`src/rtl/key_event.sv`:
```
// key_event: turns a debounced key level into press/release/tap/long-press/repeat pulses.
// `release` and `repeat` are language keywords, so those ports are named rel and rpt.
module key_event #(
  parameter logic [23:0] T_LONG     = 24'd50_000_000,
  parameter logic [23:0] T_REPEAT   = 24'd10_000_000,
  parameter int          CNT_W      = 24,
  parameter int          RW         = 8,
  parameter logic        ACTIVE_LOW = 1'b1
) (
  input  logic          clk,
  input  logic          n_rst,
  input  logic          din,
  output logic          press,
  output logic          rel,
  output logic          tap,
  output logic          long_press,
  output logic          rpt,
  output logic          held,
  output logic [RW-1:0] rpt_cnt
);
  typedef enum logic [1:0] {S_IDLE, S_PRESS, S_LONG} state_t;
  localparam logic [CNT_W-1:0] LONG_M1 = CNT_W'(T_LONG - 24'd1);
  localparam logic [CNT_W-1:0] RPT_M1  = CNT_W'(T_REPEAT - 24'd1);
  state_t           state, state_n;
  logic [CNT_W-1:0] cnt, cnt_n;
  logic [RW-1:0]    rc_n;
  logic             press_n, rel_n, tap_n, long_n, rpt_n;
  logic             act;
  assign act  = din ^ ACTIVE_LOW;
  assign held = state != S_IDLE;
  always_ff @(posedge clk or negedge n_rst)
    if (!n_rst) begin
      state      <= S_IDLE;
      cnt        <= '0;
      rpt_cnt    <= '0;
      press      <= 1'b0;
      rel        <= 1'b0;
      tap        <= 1'b0;
      long_press <= 1'b0;
      rpt        <= 1'b0;
    end else begin
      state      <= state_n;
      cnt        <= cnt_n;
      rpt_cnt    <= rc_n;
      press      <= press_n;
      rel        <= rel_n;
      tap        <= tap_n;
      long_press <= long_n;
      rpt        <= rpt_n;
    end
  // Key-up is tested first in every held state so it beats any threshold.
  always_comb begin
    state_n = state;
    cnt_n   = cnt;
    rc_n    = rpt_cnt;
    press_n = 1'b0;
    rel_n   = 1'b0;
    tap_n   = 1'b0;
    long_n  = 1'b0;
    rpt_n   = 1'b0;
    case (state)
      S_IDLE:
        if (act) begin
          state_n = S_PRESS;
          press_n = 1'b1;
          cnt_n   = '0;
          rc_n    = '0;
        end
      S_PRESS:
        if (!act) begin
          state_n = S_IDLE;
          rel_n   = 1'b1;
          tap_n   = 1'b1;
        end else if (cnt == LONG_M1) begin
          state_n = S_LONG;
          long_n  = 1'b1;
          cnt_n   = '0;
        end else cnt_n = cnt + 1'b1;
      S_LONG:
        if (!act) begin
          state_n = S_IDLE;
          rel_n   = 1'b1;
        end else if (cnt == RPT_M1) begin
          rpt_n = 1'b1;
          cnt_n = '0;
          rc_n  = &rpt_cnt ? rpt_cnt : rpt_cnt + 1'b1;
        end else cnt_n = cnt + 1'b1;
      default: begin
        state_n = S_IDLE;
        cnt_n   = '0;
      end
    endcase
  end
endmodule

```
`config.mk`:
```
export PLATFORM = ihp-sg13g2
export DESIGN_NAME = key_event
export DESIGN_NICKNAME = d
export VERILOG_FILES = /design/src/rtl/key_event.sv
export SDC_FILE = /design/constraint.sdc
export NUM_CORES = 1
export LEC_CHECK = 0
export ABC_AREA = 1
export BUFFER_PORTS_ARGS = -buffer_cell sg13g2_buf_2
export CORE_ASPECT_RATIO = 2
export CORE_MARGIN = 22
export CORE_UTILIZATION = 40
export DETAILED_ROUTE_END_ITERATION = 6
export GPL_TIMING_DRIVEN = 0
export PLACE_DENSITY = 0.66
export SLEW_MARGIN = 20
export SYNTH_ARGS = -nofsm -noshare
export SYNTH_HDL_FRONTEND = slang
export SYNTH_SLANG_ARGS = --single-unit
```
`constraint.sdc`:
```
create_clock -name clk -period 1.7 [get_ports clk]
set_clock_uncertainty 0.05 [all_clocks]
set_input_delay 0.085 -clock clk [delete_from_list [all_inputs] [get_ports clk]]
set_output_delay 0.085 -clock clk [all_outputs]
set_load 0.01 [all_outputs]
```
### Yosys cells after proc, flatten, opt, wreduce, memory -nomap -nowiden

Index checks and enable logic that the tools add are counted.

* reductions and logical operators: 8
* equal/unequal tests: 11
* mux-type cells: 27
* $add $sub $neg: 2

Operator list (count)
* two-way mux 24 bit: 5
* case mux 24 bit (3 select lines): 1
* equality test 24 bit, second input constant: 2
* two-way mux 8 bit: 4
* adder 24 x 1 -> 24 bit, second input constant: 1
* case mux 8 bit (2 select lines): 1
* inequality test 2 bit, second input constant: 6
* two-way mux 1 bit: 11
* adder 8 x 1 -> 8 bit, second input constant: 1
* two-way mux 2 bit: 4
* AND reduction 8 bit: 1
* case mux 2 bit (3 select lines): 1
* AND reduction 3 bit: 2
* AND reduction 5 bit: 1
* nonzero test 2 bit: 2
* inequality test 3 bit, second input constant: 1
* equality test 2 x 1 -> 1 bit, second input constant: 1
* equality test 2 bit, second input constant: 1
* logical NOT 2 bit: 1
* OR reduction 2 bit: 1

* input port bits: 3
* register bits after elaboration: 39

### Depth between registers and ports, before layout

* word-level depth: 5
* gate-level depth with buffers: 14
* depth with buffers taken out: 13

### Least setup slack after synthesis

OpenSTA, ideal clock, no wires.

* path type: register to register
* start point: register rpt_cnt[0]
* end point: register rpt_cnt[5]
* stages on the path, launching flop included: 15
* setup slack: 402 ps
* period minus slack after synthesis: 1298 ps
* arrival: 1129 ps
* required time: 1531 ps
* cells stage by stage: dfrbpq_1 nand2_2 nor2_2 inv_1 nor2_1 inv_1 nor2_1 nand2_1 nor2_1 nand3_1 nand2_2 buf_8 nor2_1 nor2_1 nor2_1

* cells in the longest elaborated chain, start to end: 5
* elaborated cells between the ends (all ways): 8
* classes of those cells: add/sub: 1; eq/ne: 1; mux: 4; reduce/logical: 2

Ends and longest elaborated chain
* from (decl): line 19 `output logic [RW-1:0] rpt_cnt`
* from (signal assigned): line 44 `rpt_cnt <= rc_n;`
* adder 8 x 1 -> 8 bit: line 86 `rc_n = &rpt_cnt ? rpt_cnt : rpt_cnt + 1'b1;`
* two-way mux 8 bit: line 86
* two-way mux 8 bit: line 83 `end else if (cnt == RPT_M1) begin`
* two-way mux 8 bit: line 80 `if (!act) begin`
* case mux 8 bit (2 select lines): line 61 `case (state)`

Several ways; a longest one is shown, not always the timed one. The select of a mux whose other input is x is not followed.
A chain may end at the register's enable or synchronous reset.

### Final worst setup path

* start point: register cnt[11]
* end point: register rpt_cnt[5]

* cells in the longest elaborated chain, start to end: 3

Ends and longest elaborated chain
* from (decl): line 25 `logic [CNT_W-1:0] cnt, cnt_n;`
* from (signal assigned): line 43 `cnt <= cnt_n;`
* equality test 24 bit: line 83
* inequality test 2 bit (no line)
* AND reduction 5 bit (no line)

Every way passes these cells.

==> summary.txt <==
Critical path
  • CP required: 1760 ps
  • Worst setup SP type: register
  • Top cell by count, worst path: nor2_1
  • Crit-path max FO: 8
  • Arrival time at the worst endpoint: 1620 ps
  • Critical-path top delay cell: dfrbpq_1
  • CP endpoint kind: register
  • CP max stage delay: 230 ps
  • WS Path Type: reg2reg
  • Critical Path, Cell by Cell: inv_1 -> nand4_1 -> inv_1 -> nand4_1 -> buf_2 -> a21oi_2 -> nand2_2 -> buf_8 -> buf_2 -> nor2_1 -> nor2_1 -> nor2_1

Routing
  • Drt pass-1 iters: 4
  • Vias: about 1800
  • Metal2 WL: 4.32 mm
  • Final WL: 6.87 mm
  • WL per Instance: 23.0 µm
  • Highest Signal Layer: Metal4
  • 1st-iter DRT viols: between 100 and 150
  • # DRC: 0
  • Post-route ant nets: 0
  • Vias per Instance: a little under 6
  • Metal3 wire length: 2.33 mm
  • Metal4 wire length: 221 µm

Worst hold path
  • Min-delay worst type: in2async

Layout
  • Fillers: ~570
  • Diode count: 0
  • Design Area, Final: 0.00414 mm²
  • Final #Nets: 303
  • Area occupied by registers: about 0.0019 mm²
  • Layout cell share with drive strength beyond 1: ~15%
  • Multi-input logic area: 0.00155 mm²
  • Area delta synth->final: 11.8%

STA
  • TNS Setup: 0 ps
  • Setup violations, final: 0
  • Worst-Margin Slew: between 200 and 300 ps
  • Max_slew headroom: 88.3%
  • Final hold violations: 0
  • Period utilization: 91.8%
  • Fin crit period: 1560 ps
  • Max-fanout violation count: 0
  • Unrepaired setup endpoints after global routing: false
  • Fmax: 641 MHz
  • Slew Viols, Final: 0

CTS
  • CTS H-Tree Depth: 3
  • Reg clk slew, reported paths: 40 ps
  • Total CTS buffers: 9
  • CTS sink count: 39
  • Skew-Pair Late Insertion Delay: 230 ps
  • CTS Root Cell: buf_4
  • Clk buf depth: 2
  • CTS tree: built

Synthesis
  • Top cell type's share of synthesized area: 51.7%
  • Number of library cell types mapped by synthesis: 25
  • Synth Cell Area: 0.00370 mm²
  • Synthesized area per cell: around 14 µm²
  • Synth area leaders: dfrbpq_1 52%, nor2_1 8.4%, nand2_1 8.2%
  • Synth Register Bits: 39
  • Commonest cells in the netlist: 43 x nor2_1, 42 x nand2_1, 39 x dfrbpq_1
  • YS warnings: 1
  • Mapped Nets: 260
  • Post-synthesis cell count: 257
  • Most common cell in the netlist: nor2_1
  • Seq/Total Area, Yosys: 51.7%
  • Top FF cell, synth: dfrbpq_1
  • Area leader, netlist: dfrbpq_1

Die
  • Starting Density: between 40 and 50%
  • IO Pins: 17
  • DIE WIDTH: 112 µm
  • Die area: between 0.02 and 0.025 mm²
  • FP Rows: 35
  • Well Taps: 0
  • Die H: between 150 and 200 µm
  • Core ar.: 0.00895 mm²

Flow run
  • Maxcap violations: 0

Placement
  • PortBufs: 16
  • HPWL Detailed: 5.50 mm
  • Placed cell area: 0.00392 mm²
  • GPL Wtd Cong: 0.469

Power
  • P_int: 1.52 mW
  • Seq pwr share: ~72%
  • Power share of the combinational group: roughly 5.9%
  • Sw frac: 15.6%
  • Pleak: 312 nW
  • Clock network power share: 21.9%
  • Power Density: 436 mW/mm²
  • Net switching power figure: 280 µW
  • Peak supply drop: 2300 µV

Global route
  • Vias in the first global route: 1681
  • Initial antenna violation count: 0
  • Largest net degree at the start of global routing: 9
  • Total Routing Usage GR: 5.13%
  • Global-route wire length before repair: 10.8 mm
  • Gr ovfl total: 0

Run status
  • Status: finished, final reports clean
==> power by group through the flow <==
stage	logic (mW)	registers [mW]	clock network (mW)
floorplan	0.0550	1.32	0
global placement	0.0966	1.32	0
detailed placement	0.104	1.32	0
CTS	0.106	1.30	0.406
global route	0.122	1.30	0.443
finish	0.106	1.30	0.394
==> layout by cell type, fill, tap and decap left out, types with 2 or more instances in the layout <==
master    instances
nand4_1           3
buf_1            13
nand2_2           6
a21oi_1          19
nor3_2            4
buf_2            18
nor2_1           41
nand3b_1          2
o21ai_1          13
and3_1            2
nor4_1            4
nor2b_1           3
and2_1            2
nand2b_1          4
nor3_1           12
nand3_1          13
inv_1            39
buf_4            11
dfrbpq_1         39
nor2_2            4
nand2_1          40
==> per-layer routing <==
layer	vias to the layer above	track usage [%]
Metal5	-	0
Metal4	0	0
Metal3	31	5.86
Metal2	800	16.1
Metal1	947	-
==> flip-flops by register name, indices dropped and copies added (netlist names) <==
register and flops:
long_press 1, rpt_cnt 8, cnt 24, rel 1, state 2, rpt 1
press 1, tap 1
==> critical path, delay by kind of cell (launching register included) <==
kind,cells,cell delay [ps]
buffers and inverters,5,500
AND/OR/NAND/NOR,6,540
flip-flops,1,230
AO/OA/AOI/OAI,1,120
==> cell type report <==
| class | instances | share of cell area [%] |
|---|---|---|
| Multi-Input combinational cell | 177 | 37.6 |
| Timing Repair Buffer | 32 | 6.80 |
| Clock inverter | 1 | 0.132 |
| Buffer | 3 | 1.10 |
| Inverter | 38 | 5.00 |
| Clock buffer | 9 | 3.16 |
| Sequential cell | 39 | 46.2 |
==> worst paths after layout <==
kind	end	from	slack (ps)	depth (start not counted)
setup reg to reg	rpt_cnt[5]	cnt[11]	140	12
min in group clk	cnt[3]	cnt[3]	250	2
hold / removal	state[0]	n_rst	160	2
setup / recovery	rpt_cnt[5]	cnt[11]	140	12
max in group asynchronous	cnt[3]	n_rst	870	4
hold reg to reg	cnt[3]	cnt[3]	250	2
==> cell families (layout without fill, tap and decap cells) <==
kind of cell | after synthesis | count (layout) | synth area share [%]
flip-flops | 39 | 39 | 51.7
AO/OA/AOI/OAI | 36 | 36 | 9.13
AND/OR/NAND/NOR | 140 | 140 | 32.0
XOR/XNOR | 1 | 1 | 0.393
buffers and inverters | 41 | 83 | 6.82
==> through the flow <==
stage | instances | setup slack, ps | total power [mW] | hold WS [ps] | util [%]
3_5_place_dp | 283 | -86.9 | 1.42 | 168 | 43.7
5_1_grt | 299 | 14.6 | 1.87 | 163 | 46.2
6_report | 299 | 139 | 1.80 | 159 | 46.2
4_1_cts | 297 | 5.68 | 1.81 | 172 | 45.8
3_3_place_gp | 273 | 99.2 | 1.41 | 168 | 42.9
2_1_floorplan | 257 | 402 | 1.37 | 87.7 | -
==> timing repair <==
item                                   in CTS  in global routing
setup endpoints to repair                   5                  9
hold buffers                                1                  0
setup buffers                               3                  2
gates resized for setup                     1                  5
endpoints found under the hold margin       1                  0
pin swaps                                   2                  2
(Power assumes the default switching activity.)
